===== config.mk =====
export PLATFORM = ihp-sg13g2
export DESIGN_NAME = sbox_share_compress
export DESIGN_NICKNAME = d
export VERILOG_FILES = /design/src/rtl/aes_ti_pkg.sv /design/src/rtl/gf8_linmap.sv /design/src/rtl/sbox_share_compress.sv
export SDC_FILE = /design/constraint.sdc
export NUM_CORES = 1
export LEC_CHECK = 0
export BUFFER_PORTS_ARGS = -buffer_cell sg13g2_buf_2
export CAP_MARGIN = 5
export CORE_MARGIN = 24
export CORE_UTILIZATION = 30
export DETAILED_ROUTE_END_ITERATION = 12
export PLACE_DENSITY = 0.54
export SLEW_MARGIN = 20
export SYNTH_ARGS = -nofsm -noshare
export SYNTH_HDL_FRONTEND = slang
export SYNTH_HIERARCHICAL = 1
export SYNTH_SLANG_ARGS = --single-unit

===== constraint.sdc =====
create_clock -name CLK -period 1.5 [get_ports CLK]
set_input_delay 0.15 -clock CLK [delete_from_list [all_inputs] [get_ports CLK]]
set_output_delay 0.15 -clock CLK [all_outputs]
set_load 0.02 [all_outputs]

===== src/rtl/aes_ti_pkg.sv =====
// Constants shared by the masked AES S-box datapath. The tower field is
// GF(((2^2)^2)^2) built as w^2+w+1, z^2+z+w, y^2+y+w*z.
package aes_ti_pkg;

    typedef logic [7:0][7:0] lmat_t;

    localparam int INV_LAT_DEF = 2;
    localparam int NBYTES_DEF  = 16;

    localparam logic [7:0] SBOX_CONST = 8'h63;

    // Tower basis element i written in the AES polynomial basis (x^8+x^4+x^3+x+1):
    // 1, w, z, wz, y, wy, zy, wzy with w=0xBD, z=0xE0, y=0x42.
    localparam lmat_t TOWER_BASIS = {8'h92, 8'hE5, 8'hF5, 8'h42,
                                     8'hED, 8'hE0, 8'hBD, 8'h01};

    // Linear part of the AES affine map: bit i = b[i]^b[i+4]^b[i+5]^b[i+6]^b[i+7].
    function automatic logic [7:0] affine_lin(input logic [7:0] b);
        return b ^ {b[3:0], b[7:4]} ^ {b[4:0], b[7:5]}
                 ^ {b[5:0], b[7:6]} ^ {b[6:0], b[7]};
    endfunction

    // Row r, column c of (affine o tower-to-polynomial); row masks are packed by row.
    function automatic lmat_t build_lmat();
        logic [63:0] flat;
        logic [63:0] basis_flat;
        logic [7:0]  col;
        logic [7:0]  bit_r;
        flat       = '0;
        basis_flat = TOWER_BASIS;
        for (int c = 0; c < 8; c++) begin
            col = affine_lin(8'(basis_flat >> (8 * c)));
            for (int r = 0; r < 8; r++) begin
                bit_r = col >> r;
                flat  = flat | (64'(bit_r[0]) << (8 * r + c));
            end
        end
        return lmat_t'(flat);
    endfunction

    localparam lmat_t L_MAT = build_lmat();

endpackage


===== src/rtl/gf8_linmap.sv =====
// Combinational GF(2) 8x8 matrix-vector product; MAT holds one row mask per output bit.
module gf8_linmap
    import aes_ti_pkg::*;
#(
    parameter lmat_t MAT = '0
) (
    input  logic [7:0] x,
    output logic [7:0] y
);

    for (genvar r = 0; r < 8; r++) begin : g_row
        assign y[r] = ^(MAT[r] & x);
    end

endmodule


===== src/rtl/sbox_share_compress.sv =====
// Re-masks and compresses the four inversion output shares to two, applies the
// output linear map plus 0x63, and carries the byte tags through the pipeline.
module sbox_share_compress
    import aes_ti_pkg::*;
#(
    parameter int INV_LAT = INV_LAT_DEF,
    parameter int NBYTES  = NBYTES_DEF
) (
    input  logic       CLK,
    input  logic       RST,
    input  logic       in_valid,
    input  logic       in_last,
    input  logic [7:0] sh0,
    input  logic [7:0] sh1,
    input  logic [7:0] sh2,
    input  logic [7:0] sh3,
    input  logic [7:0] r_comp,
    output logic [7:0] out0,
    output logic [7:0] out1,
    output logic       out_valid,
    output logic       out_last,
    output logic [3:0] out_idx
);

    localparam logic [3:0] IDX_LAST = 4'(NBYTES - 1);

    logic [INV_LAT-1:0] vld_dly;
    logic [INV_LAT-1:0] last_dly;
    logic [7:0]         q0_p1, q1_p1, q2_p1, q3_p1;
    logic               vld_p1, last_p1;
    logic [7:0]         lin0, lin1;

    // Tag delay line matching the upstream inversion latency; last is qualified by valid.
    always_ff @(posedge CLK or posedge RST) begin
        if (RST) begin
            vld_dly  <= '0;
            last_dly <= '0;
        end else begin
            vld_dly  <= (vld_dly << 1) | INV_LAT'(in_valid);
            last_dly <= (last_dly << 1) | INV_LAT'(in_valid & in_last);
        end
    end

    // Stage C: each share registered on its own before any cross-share XOR.
    always_ff @(posedge CLK or posedge RST) begin
        if (RST) begin
            q0_p1   <= '0;
            q1_p1   <= '0;
            q2_p1   <= '0;
            q3_p1   <= '0;
            vld_p1  <= 1'b0;
            last_p1 <= 1'b0;
        end else begin
            q0_p1   <= sh0 ^ r_comp;
            q1_p1   <= sh1;
            q2_p1   <= sh2 ^ r_comp;
            q3_p1   <= sh3;
            vld_p1  <= vld_dly[INV_LAT-1];
            last_p1 <= last_dly[INV_LAT-1];
        end
    end

    gf8_linmap #(.MAT(L_MAT)) u_lin0 (.x(q0_p1 ^ q1_p1), .y(lin0));
    gf8_linmap #(.MAT(L_MAT)) u_lin1 (.x(q2_p1 ^ q3_p1), .y(lin1));

    // Stage O: compressed shares through the output map; constant folded into share 0.
    always_ff @(posedge CLK or posedge RST) begin
        if (RST) begin
            out0      <= '0;
            out1      <= '0;
            out_valid <= 1'b0;
            out_last  <= 1'b0;
        end else begin
            out0      <= lin0 ^ SBOX_CONST;
            out1      <= lin1;
            out_valid <= vld_p1;
            out_last  <= vld_p1 & last_p1;
        end
    end

    // Output byte index: advances per valid byte, wraps, and resyncs to 0 after a last byte.
    always_ff @(posedge CLK or posedge RST) begin
        if (RST) begin
            out_idx <= '0;
        end else if (out_valid) begin
            if (out_last || (out_idx == IDX_LAST)) begin
                out_idx <= '0;
            end else begin
                out_idx <= out_idx + 4'd1;
            end
        end
    end

endmodule


==> impl_metrics.py, run 1 <==
metrics = {
    "sta": {
        "drv_fanout": 1,
        "setup_violations": 0,
        "fin_skew_ns": 0.00257,
        "maxSlewViolCount": 0,
        "finalCriticalPeriod_ns": 1.01,
        "finalCritPeriodShare": 0.675,
        "holdWs_ns": 0.126,
        "max_freq_ghz": 0.987,
        "rsz0062_at_grt": "false",
        "slew_headroom": 0.915,
        "tightest_slew_ns": 0.214,
        "hold_violations": 0,
        "finalSetupTns_ns": 0,
    },
    "drt": {
        "wl_metal4_um": 0,
        "wirelength_mm": 7.29,
        "vias": 1370,
        "wire_per_inst_um": 25.3,
        "via_per_inst": 4.76,
        "drc": 0,
        "routed.top_layer": "Metal3",
        "drt_iter0_drc": 57,
        "drt_first_pass_iters": 3,
        "wl_metal3_mm": 2.82,
        "ant_nets": 0,
        "metal2_length_mm": 4.48,
    },
    "cts": {
        "cts_buffers": 17,
        "htree_levels": 4,
        "cts_setup_buffers": 0,
        "cts_tree": "done",
        "worstSkewPairLatency_ns": 0.33,
        "clkTransAtPathRegs_ns": 0.03,
        "clockRootBuffer": "buf_4",
        "cts_max_path_buffers": 2,
        "clock_sinks": 60,
    },
    "yosys": {
        "yosys_most_used_dff": "dfrbpq_1",
        "synthSimpleGateAreaFrac": 0.0295,
        "syn_area_sq_mm": 0.00400,
        "ys_seq_area_frac": 0.734,
        "avgSynthCellArea_sq_um": 28.2,
        "ys_types": 15,
        "syn_inst": 142,
        "ys_top_cells_by_area": "dfrbpq_1 (73%), xor2_1 (15%), xnor2_1 (5.8%)",
        "synth_compound_area_frac": 0.0177,
        "synth_comb_area_leader": "XOR/XNOR gates",
        "muxShareOfSynthArea": 0,
        "synth_seq_cells": 60,
        "synthMostInstantiatedCell": "dfrbpq_1",
        "synth_top_cell_area_share": 0.734,
        "synth_xor_area_frac": 0.210,
        "yosysTopAreaCell": "dfrbpq_1",
        "ys_top_cells_by_count": "dfrbpq_1 (60), xor2_1 (42), xnor2_1 (16)",
        "yosys_warnings": 5,
        "syn_nets": 186,
    },
    "worst_setup_path": {
        "cp_data_required_time_ns": 1.72,
        "crit_arrival_ns": 1.23,
        "cp_max_fo": 2,
        "crit_type": "reg2reg",
        "regToRegSetupSlack_ns": 0.49,
        "cp-start-kind": "flip-flop",
        "endpoint_kind": "flip-flop",
    },
    "die": {
        "placementRows": 29,
        "dieHeight_um": 164,
        "start_util": 0.317,
        "n_tap_cell": 0,
        "die_x_um": 164,
        "core_sq_mm": 0.0126,
        "ios": 66,
        "die_area_sq_mm": 0.0267,
    },
    "pwr": {
        "p_leak_nw": 472,
        "power_mw": 4.66,
        "p_per_area_mw_per_mm2": 788,
        "peakVddDrop_mv": 7.14,
    },
    "place": {
        "hpwl_mm": 5.09,
        "portBuffers": 65,
        "routabilityCongestion": 0.518,
    },
    "finish": {
        "insertedDiodeCount": 0,
        "fillers": 718,
        "utilization": 0.468,
        "area_growth_pct": 47.6,
        "drive_above_1_share": 0.302,
        "final_nets": 330,
    },
    "hold_path": {
        "hold_class": "in2async",
    },
    "outcome": {
        "violations": "fanout limit",
        "status": "finished, violations left",
    },
    "global_routing": {
        "grt_antenna_before_repair": 0,
        "grt_pass1_vias": 1550,
        "overflow": 0,
        "grt.total_usage": 0.0399,
        "grt_max_degree": 17,
        "grt_pass1_wl_mm": 10.9,
    },
    "flow_run": {
        "cap_viol_max_count": 0,
    },
}
-- sequential cells by signal, indices dropped and copies added (netlist names) --
name       flops
out0           8
out1           8
q0_p1          8
q1_p1          8
q2_p1          8
q3_p1          8
out_idx        4
last_dly       2
vld_dly        2
last_p1        1
out_last       1
out_valid      1
vld_p1         1
-- path summary, 6_finish.rpt --
path	endpoint	startpoint	depth (start not counted)
max	out0[5]	q0_p1[4]	5
min	vld_p1	RST	2
max reg2reg	out0[5]	q0_p1[4]	5
min reg2reg	last_p1	last_dly[1]	0
max in group asynchronous	q2_p1[5]	RST	4
min in group CLK	last_p1	last_dly[1]	0
-- layer usage --
| layer | up-vias | track usage |
|---|---|---|
| Metal1 | 788 | - |
| Metal3 | 0 | 0.0571 |
| Metal4 | 0 | 0 |
| Metal5 | - | 0 |
| Metal2 | 582 | 0.108 |
-- layout by cell type (no fill, tap or decap) --
master | netlist | final
or2_1 | 1 | 1
nor3_1 | 1 | 1
buf_1 | 0 | 7
nor4_2 | 1 | 1
buf_2 | 0 | 67
o21ai_1 | 4 | 4
a21oi_1 | 1 | 1
dfrbpq_1 | 60 | 60
buf_8 | 0 | 16
dlygate4sd3_1 | 0 | 50
a21o_1 | 2 | 2
xor2_1 | 42 | 42
nand2b_2 | 1 | 1
xnor2_1 | 16 | 16
nand2b_1 | 2 | 2
inv_1 | 6 | 10
nand2_1 | 2 | 2
buf_4 | 0 | 2
and2_1 | 2 | 2
and3_1 | 1 | 1
-- power breakdown --
part	total, mW	internal, mW	switching (mW)
clock network	1.25	0.810	0.441
registers	2.61	2.53	0.0728
logic	0.798	0.406	0.392
total	4.66	3.75	0.906
-- area by class of cell --
type / instances / area [sq um] / share of cell area
Clock buffer: 17 / 392 / 0.0664
Multi-Input combinational cell: 76 / 1030 / 0.175
Sequential cell: 60 / 2940 / 0.498
Inverter: 6 / 32.7 / 0.00553
Clock inverter: 4 / 21.8 / 0.00369
Timing Repair Buffer: 125 / 1490 / 0.252
-- logic make-up after synthesis --
| group | after synthesis |
|---|---|
| simple gates | 11 |
| xor+xnor | 58 |
| compound gates | 7 |
| buf+inv | 6 |
| flops | 60 |
-- stage by stage --
stage                     cell area (sq um)  setup slack, ns  std cells
after global placement                 4680            0.499        217
after detailed placement               4680            0.495        217
after global routing                   5910            0.384        288
after floorplan                        4000           0.0895        142
final                                  5910            0.487        288
after CTS                              5860            0.485        285
-- what timing repair did --
| item | in CTS | in global routing |
|---|---|---|
| resized for setup | 0 | 0 |
| hold buffers | 47 | 3 |
| endpoints found under the hold margin | 34 | 3 |
-- critical path: stages, from the launching register on --
cell and delay, ns:
dfrbpq_1 0.18, xor2_1 0.15, xor2_1 0.20, xor2_1 0.19, xor2_1 0.13, inv_1 0.04
Note: power is estimated with default switching activity, not from simulation.
==> run 2: changes to the inputs <==
PLACE_DENSITY = 0.56   (was 0.54)
clock period = 0.8 ns   (was 1.5 ns; I/O delays follow)
==> run 2 against run 1 <==
The flow finishes with violations (fanout limit, setup timing). Worst hold slack improved by 0.067 ns. Flip-flop and latch count stayed put. Clock skew is 0.0028 ns higher. Final cell count up 7.6%. Design area increased by 4.7%. Global-route usage shrank 0.12 points. Sequential share of layout area is 2.1 points lower. Core utilization is 2.2 points higher. Sequential power grew 87%. Non-clock buffer count up 22.
==> impl_metrics.py, run 2 (same netlist as run 1, synthesis figures left out) <==
metrics = {
    "outcome": {
        "status": "finished, violations left",
        "violations": "fanout limit, setup timing",
    },
    "die": {
        "dieHeight_um": 164,
        "n_tap_cell": 0,
        "core_sq_mm": 0.0126,
        "die_x_um": 164,
        "ios": 66,
        "placementRows": 29,
        "start_util": 0.317,
        "die_area_sq_mm": 0.0267,
    },
    "flow_run": {
        "cap_viol_max_count": 0,
    },
    "drt": {
        "drc": 0,
        "ant_nets": 0,
        "wire_per_inst_um": 22.6,
        "wirelength_mm": 7.00,
        "metal2_length_mm": 4.23,
        "wl_metal4_um": 12,
        "drt_first_pass_iters": 2,
        "drt_iter0_drc": 37,
        "via_per_inst": 4.43,
        "wl_metal3_mm": 2.75,
        "vias": 1374,
    },
    "cts": {
        "clock_sinks": 60,
        "htree_levels": 4,
        "clockRootBuffer": "buf_4",
        "cts_buffers": 17,
        "worstSkewPairLatency_ns": 0.33,
        "clkTransAtPathRegs_ns": 0.03,
        "cts_max_path_buffers": 2,
        "cts_tree": "done",
    },
    "sta": {
        "slew_headroom": 0.925,
        "holdWs_ns": 0.192,
        "maxSlewViolCount": 0,
        "drv_fanout": 1,
        "finalCritPeriodShare": 1.15,
        "finalCriticalPeriod_ns": 0.924,
        "setup_violations": 16,
        "worst_slack_ns": -0.124,
        "tightest_slew_ns": 0.189,
        "fin_skew_ns": 0.00537,
        "hold_violations": 0,
        "rsz0062_at_grt": "true",
        "max_freq_ghz": 1.08,
    },
    "place": {
        "hpwl_mm": 5.08,
        "portBuffers": 65,
        "place_inst": 230,
        "preCtsSetupSlack_ns": -0.136,
        "routabilityCongestion": 0.531,
    },
    "pwr": {
        "p_per_area_mw_per_mm2": 1430,
        "peakVddDrop_mv": 13.3,
        "p_leak_nw": 463,
    },
    "global_routing": {
        "grt_pass1_wl_mm": 10.7,
        "grt_max_degree": 17,
        "overflow": 0,
        "grt_pass1_vias": 1558,
        "grt.total_usage": 0.0387,
        "grt_antenna_before_repair": 0,
    },
    "worst_setup_path": {
        "endpoint_kind": "flip-flop",
        "worstPathCellList": "xor2_1 -> xor2_1 -> xor2_1 -> xor2_1",
        "cp_max_fo": 2,
        "cp-start-kind": "flip-flop",
        "critical-path-slowest-cell": "xor2_1",
        "cp_data_required_time_ns": 1.00,
        "crit_arrival_ns": 1.12,
        "crit_type": "reg2reg",
        "cp_slowest_stage_delay_ns": 0.19,
        "critPathMostFrequentCell": "xor2_1",
    },
    "finish": {
        "final_cells": 310,
        "drive_above_1_share": 0.329,
        "mostFrequentLayoutCell": "buf_2",
        "final_cell_mix": "buf_2 (71), dfrbpq_1 (56), dlygate4sd3_1 (51), xor2_1 (42), buf_8 (21)",
        "fillers": 679,
        "final_nets": 352,
        "area_growth_pct": 54.5,
        "insertedDiodeCount": 0,
    },
    "hold_path": {
        "hold_class": "reg2reg",
    },
}
## run 2: cell types whose count changed in the layout (fill, tap and decap cells not counted), moves of 4 or more
cell,previous run,this run
buf_2,67,71
dfrbpq_2,0,4
buf_1,7,18
buf_8,16,21
dfrbpq_1,60,56
## run 2: cell type report
cell class / instances / area, sq um / share of cell area
Multi-Input combinational cell: 76 / 1030 / 0.167
Clock buffer: 17 / 392 / 0.0634
Clock inverter: 4 / 21.8 / 0.00352
Timing Repair Buffer: 147 / 1750 / 0.284
Sequential cell: 60 / 2950 / 0.477
Inverter: 6 / 38.1 / 0.00616
## run 2: where the power goes
part	internal, mW	switching, mW	total [mW]
registers	4.76	0.130	4.89
logic	0.874	0.772	1.65
clock network	1.52	0.795	2.31
## run 2: path summary, 6_finish.rpt
check	endpoint	cells past startpoint	slack, ns	startpoint
max in group asynchronous	q3_p1[1]	5	0.15	RST
setup reg to reg	out1[5]	4	-0.12	q3_p1[5]
hold / removal	last_dly[1]	0	0.19	last_dly[0]
hold reg to reg	last_dly[1]	0	0.19	last_dly[0]
min in group asynchronous	q1_p1[6]	3	0.38	RST
setup / recovery	out1[5]	4	-0.12	q3_p1[5]
## run 2: through the flow
step | setup TNS [ns] | power [mW] | instance area [sq um] | util
floorplan | -0.617 | 5.69 | 4010 | -
CTS | -1.03 | 8.94 | 6130 | 0.486
global placement | -0.819 | 6.35 | 4840 | 0.383
finish | -0.873 | 8.85 | 6180 | 0.490
global route | -1.88 | 9.25 | 6180 | 0.490
detailed placement | -0.953 | 6.36 | 4840 | 0.383
## run 2: per-layer routing
layer   vias up  share of wire  global-route usage
Metal1      838              -                   -
Metal2      534           0.60               0.102
Metal3        2           0.39              0.0575
Metal4        0         0.0017                   0
Metal5        -              0                   0
## run 2: repair_timing
item,4_1_cts,5_1_grt
hold endpoints to repair,39,1
gates resized for setup,3,6
setup buffers,8,3
endpoints found under the setup margin,15,19
pin swaps,10,10
hold buffers,51,1
cloned,0,0
## run 2: critical path: cells and delay by family (launching register included)
family	cells	cell delay, ns
xor gates and xnor gates	4	0.61
DFF	1	0.18
==> run 3: changes to the inputs <==
ABC_AREA = 1   (was not set)
PLACE_DENSITY = not set   (was 0.56)
==> run 3 against run 2 <==
The flow still finishes with violations (fanout limit, setup timing). Core utilization is 1.6 points lower. Via count is 5.6% higher. Register-to-register slack better by 0.06 ns. Global-route usage hardly changed. Non-clock buffer count is 1 higher. Sequential power hardly changed. Critical path depth is 3 higher. Critical path type unchanged. Clock-buffer cell count stayed put. Area after synthesis is 2.8% higher. Worst hold slack worse by 0.0010 ns. Combinational power is 4% higher. Maximum frequency is 6.6% higher.
==> impl_metrics.py, run 3 <==
metrics = {
    "outcome": {
        "status": "finished, violations left",
        "violations": "fanout limit, setup timing",
    },
    "drt": {
        "drt_iter0_drc": 43,
        "via_per_inst": 4.44,
        "ant_nets": 0,
        "vias": 1451,
        "wire_per_inst_um": 22.4,
        "wl_metal3_mm": 2.59,
        "metal2_length_mm": 4.70,
        "drt_first_pass_iters": 4,
        "wirelength_mm": 7.31,
        "wl_metal4_um": 27,
        "drc": 0,
        "routed.top_layer": "Metal4",
    },
    "finish": {
        "utilization": 0.474,
        "regArea_sq_mm": 0.00294,
        "insertedDiodeCount": 0,
        "area_growth_pct": 53.0,
        "final_cell_mix": "buf_2 (74), dfrbpq_1 (59), dlygate4sd3_1 (51), xor2_1 (42), buf_8 (21)",
        "mostFrequentLayoutCell": "buf_2",
        "fillers": 758,
        "final_nets": 369,
        "drive_above_1_share": 0.346,
        "final_area_sq_mm": 0.00630,
        "final_cells": 327,
        "multi_input_area_sq_mm": 0.00112,
    },
    "die": {
        "core_sq_mm": 0.0133,
        "die_x_um": 165,
        "ios": 66,
        "placementRows": 30,
        "n_tap_cell": 0,
        "start_util": 0.310,
        "die_area_sq_mm": 0.0273,
        "dieHeight_um": 165,
    },
    "yosys": {
        "syn_nets": 202,
        "syn_inst": 158,
        "synth_top_cell_area_share": 0.714,
        "yosys_warnings": 5,
        "ys_top_cells_by_area": "dfrbpq_1 (71%), xor2_1 (15%), xnor2_1 (5.6%)",
        "yosys_most_used_dff": "dfrbpq_1",
        "syn_area_sq_mm": 0.00412,
        "yosysTopAreaCell": "dfrbpq_1",
        "synthMostInstantiatedCell": "dfrbpq_1",
        "synth_seq_cells": 60,
        "avgSynthCellArea_sq_um": 26.0,
        "synthSimpleGateAreaFrac": 0.0666,
        "ys_types": 11,
        "muxShareOfSynthArea": 0,
        "synth_comb_area_leader": "XOR/XNOR gates",
        "synth_xor_area_frac": 0.205,
        "synth_compound_area_frac": 0,
        "ys_top_cells_by_count": "dfrbpq_1 (60), xor2_1 (42), xnor2_1 (16)",
        "ys_seq_area_frac": 0.714,
    },
    "sta": {
        "finalCritPeriodShare": 1.08,
        "worst_slack_ns": -0.0667,
        "rsz0062_at_grt": "true",
        "setup_violations": 14,
        "finalCriticalPeriod_ns": 0.867,
        "max_freq_ghz": 1.15,
        "maxSlewViolCount": 0,
        "tightest_slew_ns": 0.194,
        "fin_skew_ns": 0.00281,
        "finalSetupTns_ns": -0.333,
        "slew_headroom": 0.922,
        "hold_violations": 0,
        "holdWs_ns": 0.191,
        "drv_fanout": 1,
    },
    "place": {
        "portBuffers": 65,
        "routabilityCongestion": 0.502,
        "place_inst": 250,
        "post_dp_cell_area_sq_mm": 0.00497,
        "hpwl_mm": 5.22,
    },
    "worst_setup_path": {
        "endpoint_kind": "flip-flop",
        "cp-start-kind": "flip-flop",
        "crit_type": "reg2reg",
        "cp_max_fo": 2,
        "cp_data_required_time_ns": 1.01,
        "crit_arrival_ns": 1.08,
    },
    "cts": {
        "clkTransAtPathRegs_ns": 0.03,
        "worstSkewPairLatency_ns": 0.33,
        "htree_levels": 4,
        "cts_buffers": 17,
        "cts_tree": "done",
        "clock_sinks": 60,
        "clockRootBuffer": "buf_4",
        "cts_max_path_buffers": 2,
    },
    "pwr": {
        "p_per_area_mw_per_mm2": 1410,
        "p_leak_nw": 493,
        "peakVddDrop_mv": 7.33,
    },
    "global_routing": {
        "overflow": 0,
        "grt.total_usage": 0.0391,
        "grt_pass1_wl_mm": 10.9,
        "grt_max_degree": 17,
        "grt_antenna_before_repair": 0,
        "grt_pass1_vias": 1566,
    },
    "flow_run": {
        "cap_viol_max_count": 0,
    },
    "hold_path": {
        "hold_class": "reg2reg",
    },
}
-- run 3: cell count changes after synthesis, sizes merged, moves of 2 or more --
cell,delta
nand2b,-2
nand2,+15
a21o,-2
nor2b,+2
nor2,+4
inv,+5
and2,-2
o21ai,-4
nand3,+3
-- run 3: worst paths after layout --
kind	startpoint	end	slack (ns)	depth (start not counted)
worst max-delay path	q1_p1[4]	out0[3]	-0.07	7
worst min-delay path	vld_dly[1]	vld_p1	0.19	0
worst max register to register	q1_p1[4]	out0[3]	-0.07	7
worst min register to register	vld_dly[1]	vld_p1	0.19	0
max in group asynchronous	RST	out_idx[3]	0.15	5
min in group asynchronous	RST	q3_p1[0]	0.37	3
-- run 3: metal layers --
metal	global-route usage	vias to the layer above
Metal2	0.111	575
Metal3	0.0528	4
Metal5	0	-
Metal1	-	872
Metal4	0	0
-- run 3: cells by family (layout without fill, tap and decap cells) --
group	count (synthesis)	after routing
buf+inv	11	180
simple gates	29	29
flops	60	60
xor+xnor	58	58
-- run 3: final cells by class --
class                   instances  share of cell area
clock buffers                  17              0.0622
flip-flops and latches         60               0.467
clock inverters                 4             0.00346
inverters                      11              0.0104
repair buffers                148               0.278
multi-input cells              87               0.178
-- run 3: worst max-delay path: stages, from the launching register on --
cell and delay [ns]:
dfrbpq_1 0.18, xor2_1 0.14, buf_2 0.12, xor2_1 0.12, nand2_2 0.07, nand2_2 0.04
nand2_2 0.05, nand2_2 0.03
-- run 3: where the power goes --
part,switching [mW],internal [mW]
sequential,0.127,4.73
clock,0.813,1.52
combinational,0.806,0.909
-- run 3: through the flow --
| step | setup WS [ns] | power, mW |
|---|---|---|
| final | -0.0667 | 8.91 |
| after global routing | -0.128 | 9.28 |
| after CTS | -0.0630 | 8.95 |
| after detailed placement | -0.0821 | 6.37 |
| after global placement | -0.0761 | 6.36 |
| after floorplan | -0.0580 | 5.71 |
-- run 3: what timing repair did --
action / CTS / global route
cloned: 0 / 0
hold buffers: 51 / 2
endpoints found under the setup margin: 13 / 18
pin swaps: 7 / 3
gates resized for setup: 3 / 5
setup buffers: 4 / 2
hold endpoints to repair: 36 / 2
